File: src/rtl/control_unit.sv
// Multi-cycle control unit for a LEGv8-style datapath.
// Steps a FETCH / EXEC / LOADWB state machine and decodes the held instruction
// register into the 37-bit control word plus the 32-bit immediate k.
module control_unit #(
    parameter int CUL = 36
) (
    input  logic          clock,
    input  logic          reset,
    input  logic [31:0]   IR,
    input  logic [3:0]    status,
    output logic [CUL:0]  controlWord,
    output logic [31:0]   k
);

    typedef enum logic [3:0] {
        FETCH  = 4'd0,
        EXEC   = 4'd1,
        LOADWB = 4'd2
    } state_t;

    state_t      r_state;

    // Decoded control fields
    logic [4:0]  w_da;
    logic [4:0]  w_sa;
    logic [4:0]  w_sb;
    logic [4:0]  w_fs;
    logic        w_c0;
    logic        w_regWrite;
    logic        w_bSel;
    logic        w_memWrite;
    logic        w_memRead;
    logic [1:0]  w_dataSel;
    logic        w_sl;
    logic [1:0]  w_ps;
    logic        w_il;
    logic        w_addrSel;
    state_t      w_ns;
    logic [31:0] w_k;
    logic [36:0] w_word;

    // ALU operation shared by R-type and I-type arithmetic/logic instructions
    logic [4:0]  w_aluFs;
    logic        w_aluC0;
    logic        w_aluSl;

    // Branch condition evaluation
    logic        w_condTrue;
    logic        w_flagV;
    logic        w_flagC;
    logic        w_flagN;
    logic        w_flagZ;

    // Instruction class detection
    logic        w_isRType;
    logic        w_isIType;
    logic        w_isLdur;
    logic        w_isStur;
    logic        w_isB;
    logic        w_isCbz;
    logic        w_isCbnz;
    logic        w_isBcond;
    logic        w_isBr;

    // Sign-extended immediates for the memory and branch formats
    logic [31:0] w_kMem;
    logic [31:0] w_kCond;
    logic [31:0] w_kBranch;
    logic [31:0] w_kArith;

    assign w_isRType = IR[31] && (IR[28:25] == 4'b0101) && (IR[23:21] == 3'b000);
    assign w_isIType = IR[31] && ((IR[28:25] == 4'b1000) || (IR[28:25] == 4'b1001));
    assign w_isLdur  = (IR[31:21] == 11'b11111000010);
    assign w_isStur  = (IR[31:21] == 11'b11111000000);
    assign w_isB     = (IR[31:26] == 6'b000101);
    assign w_isCbz   = (IR[31:24] == 8'b10110100);
    assign w_isCbnz  = (IR[31:24] == 8'b10110101);
    assign w_isBcond = (IR[31:24] == 8'b01010100);
    assign w_isBr    = (IR[31:21] == 11'b11010110000);

    assign w_kMem    = {{23{IR[20]}}, IR[20:12]};
    assign w_kCond   = {{11{IR[23]}}, IR[23:5], 2'b00};
    assign w_kBranch = {{4{IR[25]}}, IR[25:0], 2'b00};
    assign w_kArith  = {20'b0, IR[21:10]};

    assign w_flagV = status[3];
    assign w_flagC = status[2];
    assign w_flagN = status[1];
    assign w_flagZ = status[0];

    // Map the {IR[30:29],IR[24]} op select onto function select, carry-in and flag load
    always_comb begin
        w_aluFs = 5'b00000;
        w_aluC0 = 1'b0;
        w_aluSl = 1'b0;
        case ({IR[30:29], IR[24]})
            3'b001: w_aluFs = 5'b01000;
            3'b011: begin w_aluFs = 5'b01000; w_aluSl = 1'b1; end
            3'b101: begin w_aluFs = 5'b01010; w_aluC0 = 1'b1; end
            3'b111: begin w_aluFs = 5'b01010; w_aluC0 = 1'b1; w_aluSl = 1'b1; end
            3'b000: w_aluFs = 5'b00000;
            3'b010: w_aluFs = 5'b00100;
            3'b100: w_aluFs = 5'b01100;
            3'b110: begin w_aluFs = 5'b00000; w_aluSl = 1'b1; end
            default: w_aluFs = 5'b00000;
        endcase
    end

    // Evaluate the ARM condition code in IR[3:0] against the registered flags
    always_comb begin
        w_condTrue = 1'b0;
        case (IR[3:0])
            4'b0000: w_condTrue = w_flagZ;
            4'b0001: w_condTrue = !w_flagZ;
            4'b0010: w_condTrue = w_flagC;
            4'b0011: w_condTrue = !w_flagC;
            4'b0100: w_condTrue = w_flagN;
            4'b0101: w_condTrue = !w_flagN;
            4'b0110: w_condTrue = w_flagV;
            4'b0111: w_condTrue = !w_flagV;
            4'b1000: w_condTrue = w_flagC && !w_flagZ;
            4'b1001: w_condTrue = !(w_flagC && !w_flagZ);
            4'b1010: w_condTrue = (w_flagN == w_flagV);
            4'b1011: w_condTrue = (w_flagN != w_flagV);
            4'b1100: w_condTrue = !w_flagZ && (w_flagN == w_flagV);
            4'b1101: w_condTrue = !(!w_flagZ && (w_flagN == w_flagV));
            default: w_condTrue = 1'b1;
        endcase
    end

    // Decode state and instruction into the individual control fields and next state
    always_comb begin
        w_da       = 5'd0;
        w_sa       = 5'd0;
        w_sb       = 5'd0;
        w_fs       = 5'd0;
        w_c0       = 1'b0;
        w_regWrite = 1'b0;
        w_bSel     = 1'b0;
        w_memWrite = 1'b0;
        w_memRead  = 1'b0;
        w_dataSel  = 2'b00;
        w_sl       = 1'b0;
        w_ps       = 2'b00;
        w_il       = 1'b0;
        w_addrSel  = 1'b0;
        w_ns       = FETCH;
        w_k        = 32'd0;
        case (r_state)
            FETCH: begin
                w_il      = 1'b1;
                w_ps      = 2'b01;
                w_memRead = 1'b1;
                w_ns      = EXEC;
            end
            EXEC: begin
                if (w_isRType) begin
                    w_da       = IR[4:0];
                    w_sa       = IR[9:5];
                    w_sb       = IR[20:16];
                    w_fs       = w_aluFs;
                    w_c0       = w_aluC0;
                    w_sl       = w_aluSl;
                    w_regWrite = 1'b1;
                end else if (w_isIType) begin
                    w_da       = IR[4:0];
                    w_sa       = IR[9:5];
                    w_fs       = w_aluFs;
                    w_c0       = w_aluC0;
                    w_sl       = w_aluSl;
                    w_bSel     = 1'b1;
                    w_regWrite = 1'b1;
                    w_k        = w_kArith;
                end else if (w_isLdur) begin
                    w_sa      = IR[9:5];
                    w_bSel    = 1'b1;
                    w_fs      = 5'b01000;
                    w_addrSel = 1'b1;
                    w_memRead = 1'b1;
                    w_k       = w_kMem;
                    w_ns      = LOADWB;
                end else if (w_isStur) begin
                    w_sa       = IR[9:5];
                    w_sb       = IR[4:0];
                    w_bSel     = 1'b1;
                    w_fs       = 5'b01000;
                    w_addrSel  = 1'b1;
                    w_memWrite = 1'b1;
                    w_k        = w_kMem;
                end else if (w_isB) begin
                    w_ps = 2'b10;
                    w_k  = w_kBranch;
                end else if (w_isCbz || w_isCbnz) begin
                    w_sa = IR[4:0];
                    w_sb = 5'd31;
                    w_fs = 5'b01000;
                    w_k  = w_kCond;
                    w_ps = ((w_isCbz && w_flagZ) || (w_isCbnz && !w_flagZ)) ? 2'b10 : 2'b00;
                end else if (w_isBcond) begin
                    w_k  = w_kCond;
                    w_ps = w_condTrue ? 2'b10 : 2'b00;
                end else if (w_isBr) begin
                    w_sa = IR[9:5];
                    w_ps = 2'b11;
                end
            end
            LOADWB: begin
                w_da       = IR[4:0];
                w_sa       = IR[9:5];
                w_bSel     = 1'b1;
                w_fs       = 5'b01000;
                w_addrSel  = 1'b1;
                w_memRead  = 1'b1;
                w_dataSel  = 2'b01;
                w_regWrite = 1'b1;
                w_k        = w_kMem;
            end
            default: w_ns = FETCH;
        endcase
    end

    assign w_word = {w_da, w_sa, w_sb, w_fs, w_c0, w_regWrite, w_bSel, w_memWrite,
                     w_memRead, w_dataSel, w_sl, w_ps, w_il, w_addrSel, w_ns, 1'b0};

    // Outputs are forced to zero for as long as reset is held low
    assign controlWord = reset ? w_word[CUL:0] : '0;
    assign k           = reset ? w_k : 32'd0;

    // Advance the state machine; reset drops straight back to FETCH
    always_ff @(posedge clock or negedge reset) begin
        if (!reset) begin
            r_state <= FETCH;
        end else begin
            r_state <= w_ns;
        end
    end

endmodule

File: config.mk
export PLATFORM = ihp-sg13g2
export DESIGN_NAME = control_unit
export DESIGN_NICKNAME = d
export VERILOG_FILES = /design/src/rtl/control_unit.sv
export SDC_FILE = /design/constraint.sdc
export NUM_CORES = 1
export LEC_CHECK = 0
export ABC_AREA = 1
export ABC_CLOCK_PERIOD_IN_PS = 2950
export BUFFER_PORTS_ARGS = -buffer_cell sg13g2_buf_4
export CAP_MARGIN = 20
export CORE_MARGIN = 25
export CORE_UTILIZATION = 45
export DETAILED_ROUTE_END_ITERATION = 8
export PLACE_DENSITY_LB_ADDON = 0.08
export SLEW_MARGIN = 30
export SYNTH_ARGS = -nofsm -noshare
export SYNTH_HDL_FRONTEND = slang
export SYNTH_SLANG_ARGS = --single-unit
File: constraint.sdc
create_clock -name clock -period 2.95 [get_ports clock]
set_clock_uncertainty 0.05 [all_clocks]
set_input_delay 0.59 -clock clock [delete_from_list [all_inputs] [get_ports clock]]
set_output_delay 0.59 -clock clock [all_outputs]
set_load 0.05 [all_outputs]
Word level (Yosys, flattened, before mapping)
Cells that the tools add are included.
{"block": "word_totals", "inputBits": 38, "reg_bits": 4, "elab_cells": 142, "out_inout_bits": 69}
{"block": "op_classes", "muxes": 82, "eq_ne": 34, "n_reduce_logical": 25}
{"cell": "$mux 32", "count": 8}
{"cell": "$mux 5", "count": 19}
{"cell": "$pmux 32 s2", "count": 1}
{"cell": "$mux 37", "count": 1}
{"cell": "$eq 11x11->1 const B", "count": 3}
{"cell": "$eq 4x4->1 const B", "count": 8}
{"cell": "$pmux 5 s2", "count": 3}
{"cell": "$mux 2", "count": 13}
{"cell": "$mux 1", "count": 25}
{"cell": "$pmux 5 s5", "count": 1}
{"cell": "$eq 4x3->1 const B", "count": 5}
{"cell": "$eq 8x8->1 const B", "count": 2}
{"cell": "$mux 4", "count": 4}
{"cell": "$pmux 1 s14", "count": 1}
{"cell": "$eq 3x3->1 const B", "count": 4}
{"cell": "$eq 4x2->1 const B", "count": 3}
{"cell": "$eq 4x1->1 const B", "count": 2}
{"cell": "$eq 8x7->1 const B", "count": 1}
{"cell": "$logic_not 4->1", "count": 2}
{"cell": "$pmux 1 s2", "count": 4}
{"cell": "$pmux 2 s2", "count": 2}
{"cell": "$reduce_or 2->1", "count": 4}
{"cell": "$logic_and 1x1->1", "count": 7}
{"cell": "$eq 3x2->1 const B", "count": 2}
{"cell": "8 further kinds", "count": 16}

Logic depth before layout (Yosys ltp)
Gate-level depths: netlist (run 1).
{"block": "depth", "depth_word": 14, "mapped_depth": 11, "ltp_nobuf": 11}

Least setup slack after synthesis (run 1)
No wires, ideal clock.
{"block": "synth_path", "path_kind": "input-to-output", "from": "in IR[26]", "to": "out controlWord[18]", "path_slack_ns": 0.308, "stages": 10, "t_required_ns": 2.310, "path_buffers": 1, "arrival_ns": 2.002, "path_cell_list": "inv_2 -> nand2_1 -> inv_1 -> nand3_1 -> nor2_2 -> nor2_1 -> nor2_1 -> inv_1 -> nor3_1 -> buf_1"}
{"block": "synth_via", "elab_chain_cells": 8, "word_cells_on_any_way": 17, "cone_classes": "eq/ne: 6; mux: 7; reduce/logical: 4"}
{"element": "start, declared", "line": "9", "rtl": "input logic [31:0] IR,"}
{"element": "$eq 6x3->1", "line": "75", "rtl": "assign w_isB = (IR[31:26] == 6'b000101);"}
{"element": "$mux 4", "line": "190", "rtl": "end else if (w_isB) begin"}
{"element": "$mux 4", "line": "182", "rtl": "end else if (w_isStur) begin"}
{"element": "$mux 4", "line": "174", "rtl": "end else if (w_isLdur) begin"}
{"element": "$mux 5", "line": "165", "rtl": "end else if (w_isIType) begin"}
{"element": "$mux 5 *", "line": "157", "rtl": "if (w_isRType) begin"}
{"element": "$pmux 5 s2 *", "line": "149", "rtl": "case (r_state)"}
{"element": "$mux 37 *", "line": "226", "rtl": "assign controlWord = reset ? w_word[CUL:0] : '0;"}
{"element": "end, declared", "line": "11", "rtl": "output logic [CUL:0] controlWord,"}
Every way passes the cells marked *; elsewhere a longest branch is shown, timed or not.

Worst setup path after layout (run 1)
{"block": "layout_path", "from": "in IR[28]", "to": "out k[10]"}
{"block": "layout_via", "elab_chain_cells": 10, "word_cells_on_any_way": 23, "cone_classes": "eq/ne: 9; mux: 9; reduce/logical: 5"}
{"element": "$eq 8x7->1, or another cell as far along", "line": "78", "rtl": "assign w_isBcond = (IR[31:24] == 8'b01010100);"}
{"element": "$mux 32 or $logic_or 1x1->1 (tied branches)", "line": "199, 193"}
{"element": "$mux 32", "line": "193", "rtl": "end else if (w_isCbz || w_isCbnz) begin"}
{"element": "$mux 32", "line": "190"}
{"element": "$mux 32", "line": "182"}
{"element": "$mux 32", "line": "174"}
{"element": "$mux 32", "line": "165"}
{"element": "$mux 32 *", "line": "157"}
{"element": "$pmux 32 s2 *", "line": "149"}
{"element": "$mux 32 *", "line": "227", "rtl": "assign k = reset ? w_k : 32'd0;"}
{"element": "end, declared", "line": "12", "rtl": "output logic [31:0] k"}
Marked as above.

==> metrics.md, run 1 <==
| Metric | Value |
|---|---|
| Status | `completed` |
| Post-Layout Cell Count | `425` |
| Routed vias/inst | `5.424` |
| Setup WS pre-CTS | `0.5673 ns` |
| # nets final | `465` |
| Ys Warns | `1` |
| # fillers | `316` |
| Full die area | `16120 µm²` |
| Critical path class | `in2out` |
| # DRC | `0` |
| CTS resizes | `0` |
| Worst Setup Start Kind | `input pin` |
| Crit. End Element | `output pin` |
| Pleak | `118.6 nW` |
| Syn Area/Cell | `8.303 µm²` |
| Max Cap Viol | `0` |
| Total CTS buffers | `3` |
| Drt wl/cell | `23.03 µm` |
| Synth Flop Type | `dfrbpq_1` |
| Routed Antenna Nets | `0` |
| Clock-pin slew on the worst setup and hold paths | `0.02 ns` |
| Worst path cell trace | `buf_4 -> inv_4 -> nor2_1 -> inv_1 -> nor3_2 -> buf_1 -> buf_1 -> a22oi_1 -> nand3_1 -> nand2_1 -> nand2_1 -> buf_4` |
| Number of H-tree levels | `1` |
| Total Routing Usage GR | `0.08128` |
| Metal4 wire length | `393 µm` |
| Pins over their fanout limit | `0` |
| Tap Count | `0` |
| Synth area leader | `nand2_1` |
| CTS Buffer Depth | `2` |
| Worst Tran Pin Value | `0.3048 ns` |
| Peak VDD IR | `0.4440 mV` |
| Number of flip-flops in the largest register | `2` |
| Final WL | `9.788 mm` |
| Cell variety after synth | `25` |
| Vias | `2305` |
| Die X | `127.0 µm` |
| Worst Slack Setup Final | `0.5326 ns` |
| Share of layout cells above drive strength 1 | `0.2729` |
| Mapped Cells | `321` |
| Final setup vio count | `0` |
| PD cells | `48.12 nW/µm²` |
| GRT busiest layer | `Metal2` |
| Count leader, synth | `nand2_1` |
| Maximum clock rate | `413.7 MHz` |
| Iteration-0 DRC Markers | `115` |
| Initial Util | `0.4863` |
| FP Rows | `19` |
| Final worst path period need | `2.417 ns` |
| Syn Std Cell Area | `2665 µm²` |
| CTS Root Cell | `buf_4` |
| Top-area cell type share of the netlist area | `0.3704` |
| Final Total Pwr | `0.1980 mW` |
| Arr. time, crit path | `1.78 ns` |
| Diodes inserted | `0` |
| RSZ-0062 raised after global routing | `false` |
| GRT overflow | `0` |
| Synth area leaders | `nand2_1, nand3_1, inv_1` |
| # clock sinks | `2` |
| Largest net degree at the start of global routing | `9` |
| Period utilization | `0.8195` |
| Post-synth top cells | `nand2_1, inv_1, nand3_1, nor2_1, buf_1` |
| # hold bufs at CTS | `0` |
| Sequential share of the synthesized area | `0.03676` |
| CP top delay family | `buffers and inverters` |
| Biggest regs | `r_state: 2 flops` |
| Placed cells | `422` |
| Metal2 WL | `4.802 mm` |
| GP Congestion | `0.5660` |
| Final hold violations | `0` |
| CP max stage cell | `buf_1` |
| Post-DP HPWL | `8.629 mm` |
| Relative slew slack | `0.8784` |
| Setup Buffers After CTS | `0` |
| TritonCTS clock tree | `built` |
| Worst-Skew Late Latency | `0.15 ns` |
| Metal4 usage | `0.0008706` |
| Largest reg by FF count | `r_state` |
| Metal3 usage | `0.1336` |
| 1st-pass router iterations | `4` |
| Fin. max-slew vios | `0` |
| Core area | `5481 µm²` |
| Metal2 Use GR | `0.1979` |
| Initial antenna violation count | `0` |
| Vert. Die Dim | `127.0 µm` |
| Wire length of the first global-routing pass | `14.78 mm` |
| CP Data Required Time | `2.31 ns` |
| WP buf/inv | `6` |
| Vias in the first global route | `2238` |
| Flops & latches, synth | `2` |
| Buffers on Ports | `100` |
| Max FO, Critical Path | `8` |
| Area Growth Syn to Fin | `54.39%` |
| Worst path max stage delay | `0.21 ns` |
| Wire length on Metal3 | `4.592 mm` |
| Setup_tns | `0 ns` |
| Hold WC Path Type | `reg2reg` |
| Num ports | `107` |
## cell type report
class / count / area, µm² / area share
Clock buffer: 3 / 43.55 / 0.01058
Inverter: 37 / 210.5 / 0.05115
Multi-Input combinational cell: 259 / 2137 / 0.5194
Sequential cell: 2 / 97.98 / 0.02381
Tie cell: 6 / 43.55 / 0.01058
Timing Repair Buffer: 118 / 1582 / 0.3845
## kinds of logic after synthesis
group / Yosys count / synth area share
and+or+nand+nor: 223 / 0.6686
AOI/OAI and AO/OA: 35 / 0.1279
DFF: 2 / 0.03676
buffers and inverters: 59 / 0.1586
other: 1 / 0.002723
xor gates and xnor gates: 1 / 0.005446
## layer usage
metal / part of all wire / vias to the layer above
Metal1: - / 1209
Metal2: 0.49 / 1007
Metal3: 0.47 / 89
Metal4: 0.040 / 0
Metal5: 0 / -
## power breakdown
group          switching, mW  total, mW  internal, mW
Combinational         0.0688      0.114        0.0449
Clock                 0.0119     0.0487        0.0368
Sequential         0.0000755     0.0356        0.0355
Total                 0.0807      0.198         0.117
## stage by stage
step	utilization	area [µm²]	hold slack, ns
6_report	0.7507	4115	0.2146
5_1_grt	0.7507	4115	0.2291
4_1_cts	0.7507	4115	0.2188
3_5_place_dp	0.7428	4072	0.2120
3_3_place_gp	0.7428	4072	0.2124
2_1_floorplan	-	2702	0.1956
## path summary, 6_finish.rpt
kind,start,depth (start not counted),slack (ns),to
max in group asynchronous,reset,1,2.26,r_state[0]
min in group asynchronous,reset,1,0.56,r_state[1]
setup reg to reg,r_state[0],2,2.38,r_state[1]
hold / removal,r_state[0],1,0.21,r_state[0]
setup / recovery,IR[28],12,0.53,k[10]
hold reg to reg,r_state[0],1,0.21,r_state[0]
## worst reg2reg max path: cells and delay by family (launching register included)
kind	cells	stage delay, ns
and+or+nand+nor	1	0.15
buffers and inverters	1	0.05
DFF	1	0.19
## cell usage in the layout (no fill, tap or decap)
cell type / n
a21o_1: 1
a21oi_1: 14
a21oi_2: 1
a22oi_1: 8
buf_1: 18
buf_4: 103
dfrbpq_1: 2
inv_1: 34
inv_2: 2
inv_4: 1
nand2_1: 136
nand2_2: 3
nand2b_1: 9
nand3_1: 26
nand4_1: 7
nor2_1: 24
nor2_2: 3
nor2b_1: 4
nor3_1: 6
nor3_2: 3
nor4_1: 2
o21ai_1: 11
tielo: 6
xnor2_1: 1
(Power assumes the default switching activity.)
==> run 2, diff against run 1 <==
--- a/config.mk
+++ b/config.mk
@@ -6,7 +6,7 @@
 export NUM_CORES = 1
 export LEC_CHECK = 0
 export ABC_AREA = 1
-export ABC_CLOCK_PERIOD_IN_PS = 2950
+export ABC_CLOCK_PERIOD_IN_PS = 2400
 export BUFFER_PORTS_ARGS = -buffer_cell sg13g2_buf_4
 export CAP_MARGIN = 20
 export CORE_MARGIN = 25
==> constraint.sdc (replaced) <==
create_clock -name clock -period 2.4 [get_ports clock]
set_clock_uncertainty 0.05 [all_clocks]
set_input_delay 0.48 -clock clock [delete_from_list [all_inputs] [get_ports clock]]
set_output_delay 0.48 -clock clock [all_outputs]
set_load 0.05 [all_outputs]
==> metrics.md, run 2 (synthesis gave the netlist of run 1 again) <==
| Metric | Value |
|---|---|
| Diodes inserted | `0 (unchanged)` |
| Crit. End Element | `output pin (unchanged)` |
| Multi-input logic area | `2145 µm² (was 2137 µm²)` |
| # fillers | `298 (was 316)` |
| Vias | `2283 (was 2305)` |
| Most frequent cells in the layout | `nand2_1, buf_4, inv_1 (unchanged)` |
| Placed cell area | `4111 µm² (was 4072 µm²)` |
| Routed vias/inst | `5.347 (was 5.424)` |
| Iteration-0 DRC Markers | `150 (was 115)` |
| Hold WC Path Type | `reg2reg (unchanged)` |
| CTS resizes | `0 (unchanged)` |
| Status | `completed (unchanged)` |
| Switching Power | `0.1001 mW (was 0.08070 mW)` |
| GRT overflow | `0 (unchanged)` |
| Vert. Die Dim | `127.0 µm (unchanged)` |
| PD cells | `58.96 nW/µm² (was 48.12 nW/µm²)` |
| Clock-pin slew on the worst setup and hold paths | `0.02 ns (about the same)` |
| Full die area | `16120 µm² (unchanged)` |
| Initial antenna violation count | `0 (unchanged)` |
| Critical path class | `in2out (unchanged)` |
| Post-Layout Cell Count | `427 (was 425)` |
| Total Routing Usage GR | `0.08115 (was 0.08128)` |
| Drt wl/cell | `23.29 µm (was 23.03 µm)` |
| RSZ-0062 raised after global routing | `false (unchanged)` |
| Max Cap Viol | `0 (unchanged)` |
| Setup Buffers After CTS | `0 (unchanged)` |
| # nets final | `467 (was 465)` |
| Vias in the first global route | `2235 (was 2238)` |
| Wire length on Metal3 | `4.500 mm (was 4.592 mm)` |
| Comb power frac | `0.578 (was 0.574)` |
| Metal2 WL | `5.215 mm (was 4.802 mm)` |
| Final WL | `9.945 mm (was 9.788 mm)` |
| Worst-Skew Late Latency | `0.15 ns (about the same)` |
| Number of H-tree levels | `1 (unchanged)` |
| Number of flip-flops in the largest register | `2 (unchanged)` |
| Worst Hold Slack | `0.2180 ns (was 0.2146 ns)` |
| Area Growth Syn to Fin | `55.89% (was 54.39%)` |
| Final hold violations | `0 (unchanged)` |
| Relative slew slack | `0.8985 (was 0.8784)` |
| FP Rows | `19 (unchanged)` |
| Seq pwr share | `0.179 (was 0.180)` |
| Wire length of the first global-routing pass | `15.00 mm (was 14.78 mm)` |
| Largest net degree at the start of global routing | `9 (unchanged)` |
| Num ports | `107 (unchanged)` |
| Top routing layer in use | `Metal5 (was Metal4)` |
| Pleak | `117.7 nW (was 118.6 nW)` |
| CTS Root Cell | `buf_4 (unchanged)` |
| Pins over their fanout limit | `0 (unchanged)` |
| Biggest regs | `r_state: 2 flops (unchanged)` |
| Setup_tns | `0 ns (unchanged)` |
| Worst Tran Pin Value | `0.2545 ns (was 0.3048 ns)` |
| Final setup vio count | `0 (unchanged)` |
| Register area | `97.98 µm² (unchanged)` |
| Sw Share | `0.4087 (was 0.4076)` |
| Arr. time, crit path | `1.69 ns (was 1.78 ns)` |
| CTS Buffer Depth | `2 (unchanged)` |
| Total CTS buffers | `3 (unchanged)` |
| TritonCTS clock tree | `built (unchanged)` |
| Metal4 wire length | `217 µm (was 393 µm)` |
| Max FO, Critical Path | `8 (unchanged)` |
| Post-DP HPWL | `8.762 mm (was 8.629 mm)` |
| Final worst path period need | `2.223 ns` |
| 1st-pass router iterations | `4 (unchanged)` |
| Die X | `127.0 µm (unchanged)` |
| # DRC | `0 (unchanged)` |
| Largest reg by FF count | `r_state (unchanged)` |
| Core area | `5481 µm² (unchanged)` |
| Initial Util | `0.4863 (unchanged)` |
| CP Data Required Time | `1.87 ns (was 2.31 ns)` |
| Share of layout cells above drive strength 1 | `0.2787 (was 0.2729)` |
| Buffers on Ports | `100 (unchanged)` |
| Worst Setup Start Kind | `input pin (unchanged)` |
| # hold bufs at CTS | `0 (unchanged)` |
| Routed Antenna Nets | `0 (unchanged)` |
| Design area | `4155 µm² (was 4115 µm²)` |
| Placed cells | `424 (was 422)` |
| Tap Count | `0 (unchanged)` |
| Int Pwr | `0.1447 mW (was 0.1172 mW)` |
| Final Total Pwr | `0.2450 mW (was 0.1980 mW)` |
| Clock power share | `0.243 (was 0.246)` |
| Maximum clock rate | `449.8 MHz` |
| # clock sinks | `2 (unchanged)` |
| Period utilization | `0.9263` |
| GP Congestion | `0.5447 (was 0.5660)` |
| Peak VDD IR | `0.4432 mV (was 0.4440 mV)` |
| Most common cell after layout, fill and taps aside | `nand2_1 (unchanged)` |
| Fin. max-slew vios | `0 (unchanged)` |
run 2: changes by cell type in the layout (fill, tap and decap cells not counted):
| cell | delta |
|---|---|
| buf_2 | +1 |
| buf_8 | +1 |
| nor3_1 | -1 |
| nor3_2 | +1 |
run 2: path summary, 6_finish.rpt:
| check | start | slack [ns] | endpoint | cells after the start |
|---|---|---|---|---|
| min in group asynchronous | reset | 0.46 | r_state[1] | 1 |
| max in group asynchronous | reset | 1.82 | r_state[0] | 1 |
| worst max-delay path | IR[30] | 0.18 | k[3] | 11 |
| worst min register to register | r_state[0] | 0.22 | r_state[0] | 1 |
| worst max register to register | r_state[0] | 1.83 | r_state[1] | 2 |
| worst min-delay path | r_state[0] | 0.22 | r_state[0] | 1 |
run 2: final cells by class:
type                       instances  area share
clock buffer                       3     0.01048
inverter                          37     0.05065
multi-input combinational        259      0.5162
sequential                         2     0.02358
tie                                6     0.01048
timing repair buffer             120      0.3886
run 2: power groups by stage:
| stage | Sequential, mW | Combinational, mW | Clock [mW] |
|---|---|---|---|
| finish | 0.0438 | 0.142 | 0.0595 |
| global route | 0.0438 | 0.153 | 0.0647 |
| detailed placement | 0.0440 | 0.139 | 0 |
| CTS | 0.0438 | 0.140 | 0.0595 |
| floorplan | 0.0440 | 0.0689 | 0 |
| global placement | 0.0440 | 0.138 | 0 |
run 2: metrics by stage:
step / setup WS, ns / util
5_1_grt: 0.06714 / 0.7580
2_1_floorplan: 0.07085 / -
4_1_cts: 0.1975 / 0.7580
6_report: 0.1768 / 0.7580
3_3_place_gp: 0.2216 / 0.7501
3_5_place_dp: 0.2044 / 0.7501
run 2: routing by layer:
layer   up-vias  GRT usage
Metal3       45     0.1302
Metal4        2          0
Metal1     1212          -
Metal5        -          0
Metal2     1024     0.2026
run 2: worst max-delay path, cell delays in order:
cell and delay (ns):
buf_4 0.07, inv_2 0.05, nor3_1 0.14, nand3_1 0.13, nor2_2 0.13, nand2_1 0.17, nand2_2 0.07, buf_1 0.17
a22oi_1 0.10, nand2b_1 0.06, buf_4 0.13
==> run 3, diff against run 2 <==
--- a/config.mk
+++ b/config.mk
@@ -6,7 +6,7 @@
 export NUM_CORES = 1
 export LEC_CHECK = 0
 export ABC_AREA = 1
-export ABC_CLOCK_PERIOD_IN_PS = 2400
+export ABC_CLOCK_PERIOD_IN_PS = 2600
 export BUFFER_PORTS_ARGS = -buffer_cell sg13g2_buf_4
 export CAP_MARGIN = 20
 export CORE_MARGIN = 25
==> constraint.sdc (replaced) <==
create_clock -name clock -period 2.6 [get_ports clock]
set_clock_uncertainty 0.05 [all_clocks]
set_input_delay 0.52 -clock clock [delete_from_list [all_inputs] [get_ports clock]]
set_output_delay 0.52 -clock clock [all_outputs]
set_load 0.05 [all_outputs]
==> metrics.md, run 3 (synthesis gave the netlist of run 1 again) <==
| Metric | Value |
|---|---|
| Status | `completed (unchanged)` |
| TritonCTS clock tree | `built (unchanged)` |
| CTS resizes | `0 (unchanged)` |
| Final hold violations | `0 (unchanged)` |
| Peak VDD IR | `0.4551 mV (was 0.4432 mV)` |
| Biggest regs | `r_state: 2 flops (unchanged)` |
| Routed Antenna Nets | `0 (unchanged)` |
| Total CTS buffers | `3 (unchanged)` |
| Arr. time, crit path | `1.76 ns (was 1.69 ns)` |
| Routed vias/inst | `5.363 (was 5.347)` |
| Critical path class | `in2out (unchanged)` |
| Largest reg by FF count | `r_state (unchanged)` |
| CTS Root Cell | `buf_4 (unchanged)` |
| Die X | `127.0 µm (unchanged)` |
| CP Data Required Time | `2.03 ns (was 1.87 ns)` |
| Worst Setup Start Kind | `input pin (unchanged)` |
| Maximum clock rate | `430.0 MHz` |
| Most common cell after layout, fill and taps aside | `nand2_1 (unchanged)` |
| # nets final | `464 (was 467)` |
| Vias | `2274 (was 2283)` |
| Worst path cell trace | `buf_4 -> inv_2 -> nor3_1 -> nand3_1 -> nor2_2 -> nand2_1 -> nand2_2 -> buf_1 -> nand2_1 -> o21ai_1 -> buf_4 (was buf_4 -> inv_2 -> nor3_1 -> nand3_1 -> nor2_2 -> nand2_1 -> nand2_2 -> buf_1 -> a22oi_1 -> nand2b_1 -> buf_4)` |
| Worst path max stage delay | `0.17 ns (about the same)` |
| Final Total Pwr | `0.2226 mW (was 0.2450 mW)` |
| CTS Buffer Depth | `2 (unchanged)` |
| Vert. Die Dim | `127.0 µm (unchanged)` |
| Drt wl/cell | `22.94 µm (was 23.29 µm)` |
| Vias in the first global route | `2192 (was 2235)` |
| Num ports | `107 (unchanged)` |
| Full die area | `16120 µm² (unchanged)` |
| Share of layout cells above drive strength 1 | `0.2736 (was 0.2787)` |
| Relative slew slack | `0.8801 (was 0.8985)` |
| Number of flip-flops in the largest register | `2 (unchanged)` |
| # clock sinks | `2 (unchanged)` |
| Post-Layout Cell Count | `424 (was 427)` |
| Post-DP HPWL | `8.510 mm (was 8.762 mm)` |
| Worst Hold Slack | `0.2360 ns (was 0.2180 ns)` |
| Crit. End Element | `output pin (unchanged)` |
| Final worst path period need | `2.326 ns` |
| Hold WC Path Type | `reg2reg (unchanged)` |
| RSZ-0062 raised after global routing | `false (unchanged)` |
| # hold bufs at CTS | `0 (unchanged)` |
| CP max stage cell | `nor3_1 (was nand2_1)` |
| Period utilization | `0.8945` |
| Setup Buffers After CTS | `0 (unchanged)` |
| Setup_tns | `0 ns (unchanged)` |
| Clock-pin slew on the worst setup and hold paths | `0.02 ns (about the same)` |
| Metal2 WL | `4.818 mm (was 5.215 mm)` |
| Fin. max-slew vios | `0 (unchanged)` |
| Core area | `5481 µm² (unchanged)` |
| Initial antenna violation count | `0 (unchanged)` |
| Most frequent cells in the layout | `nand2_1, buf_4, inv_1 (unchanged)` |
| Max Cap Viol | `0 (unchanged)` |
| Initial Util | `0.4863 (unchanged)` |
| Pleak | `115.3 nW (was 117.7 nW)` |
| # DRC | `0 (unchanged)` |
| WP buf/inv | `4 (unchanged)` |
| Worst Tran Pin Value | `0.3006 ns (was 0.2545 ns)` |
| Final setup vio count | `0 (unchanged)` |
| Area Growth Syn to Fin | `54.12% (was 55.89%)` |
| CP top delay family | `simple AND/OR/NAND/NOR gates (unchanged)` |
| Iteration-0 DRC Markers | `135 (was 150)` |
| Wire length of the first global-routing pass | `14.61 mm (was 15.00 mm)` |
| 1st-pass router iterations | `4 (unchanged)` |
| Pins over their fanout limit | `0 (unchanged)` |
| Worst-Skew Late Latency | `0.15 ns (about the same)` |
| Final core utilization | `0.7494 (was 0.7580)` |
| PD cells | `54.18 nW/µm² (was 58.96 nW/µm²)` |
| Final WL | `9.727 mm (was 9.945 mm)` |
| Metal4 wire length | `421 µm (was 217 µm)` |
| Number of H-tree levels | `1 (unchanged)` |
| Buffers on Ports | `100 (unchanged)` |
| Max FO, Critical Path | `7 (was 8)` |
| GP Congestion | `0.5728 (was 0.5447)` |
| GRT overflow | `0 (unchanged)` |
| Diodes inserted | `0 (unchanged)` |
| Wire length on Metal3 | `4.487 mm (was 4.500 mm)` |
| Largest net degree at the start of global routing | `9 (unchanged)` |
| Placed cells | `421 (was 424)` |
| Total Routing Usage GR | `0.08002 (was 0.08115)` |
| Tap Count | `0 (unchanged)` |
| FP Rows | `19 (unchanged)` |
## run 3: cell count changes in the layout (fill, tap and decap cells not counted)
cell	previous run	this run
buf_8	1	0
nor3_2	4	3
nor3_1	5	6
buf_1	18	17
buf_2	1	0
## run 3: report_power, final
group          internal, mW  switching [mW]
combinational        0.0509          0.0778
clock                0.0417          0.0116
sequential           0.0403        0.000121
## run 3: path summary, 6_finish.rpt
kind,startpoint,endpoint,slack (ns),cells after the start
max in group asynchronous,reset,r_state[0],1.98,1
hold / removal,r_state[0],r_state[0],0.24,1
setup reg to reg,r_state[0],r_state[1],2.03,2
hold reg to reg,r_state[0],r_state[0],0.24,1
setup / recovery,IR[30],k[1],0.27,11
min in group asynchronous,reset,r_state[1],0.50,1
## run 3: layer usage
layer,part of all wire,global-route usage
Metal5,0,0
Metal4,0.043,0.003192
Metal3,0.46,0.1298
Metal2,0.50,0.1947
## run 3: worst register-to-register path, stage delays in order, from the launching register on
cell and delay [ns]:
dfrbpq_1 0.20, inv_1 0.05, nor4_1 0.13
## run 3: layout make-up
cell class	instances	area, µm²
multi-input cells	259	2137
repair buffers	117	1575
fillers	325	1374
inverters	37	210.5
flip-flops and latches	2	97.98
clock buffers	3	43.55
tie cells	6	43.55
## run 3: per-stage QoR
stage	area (µm²)	setup slack, ns
after floorplan	2702	0.09800
after global placement	4064	0.3173
after detailed placement	4064	0.2937
after CTS	4108	0.2884
after global routing	4108	0.1373
final	4108	0.2743
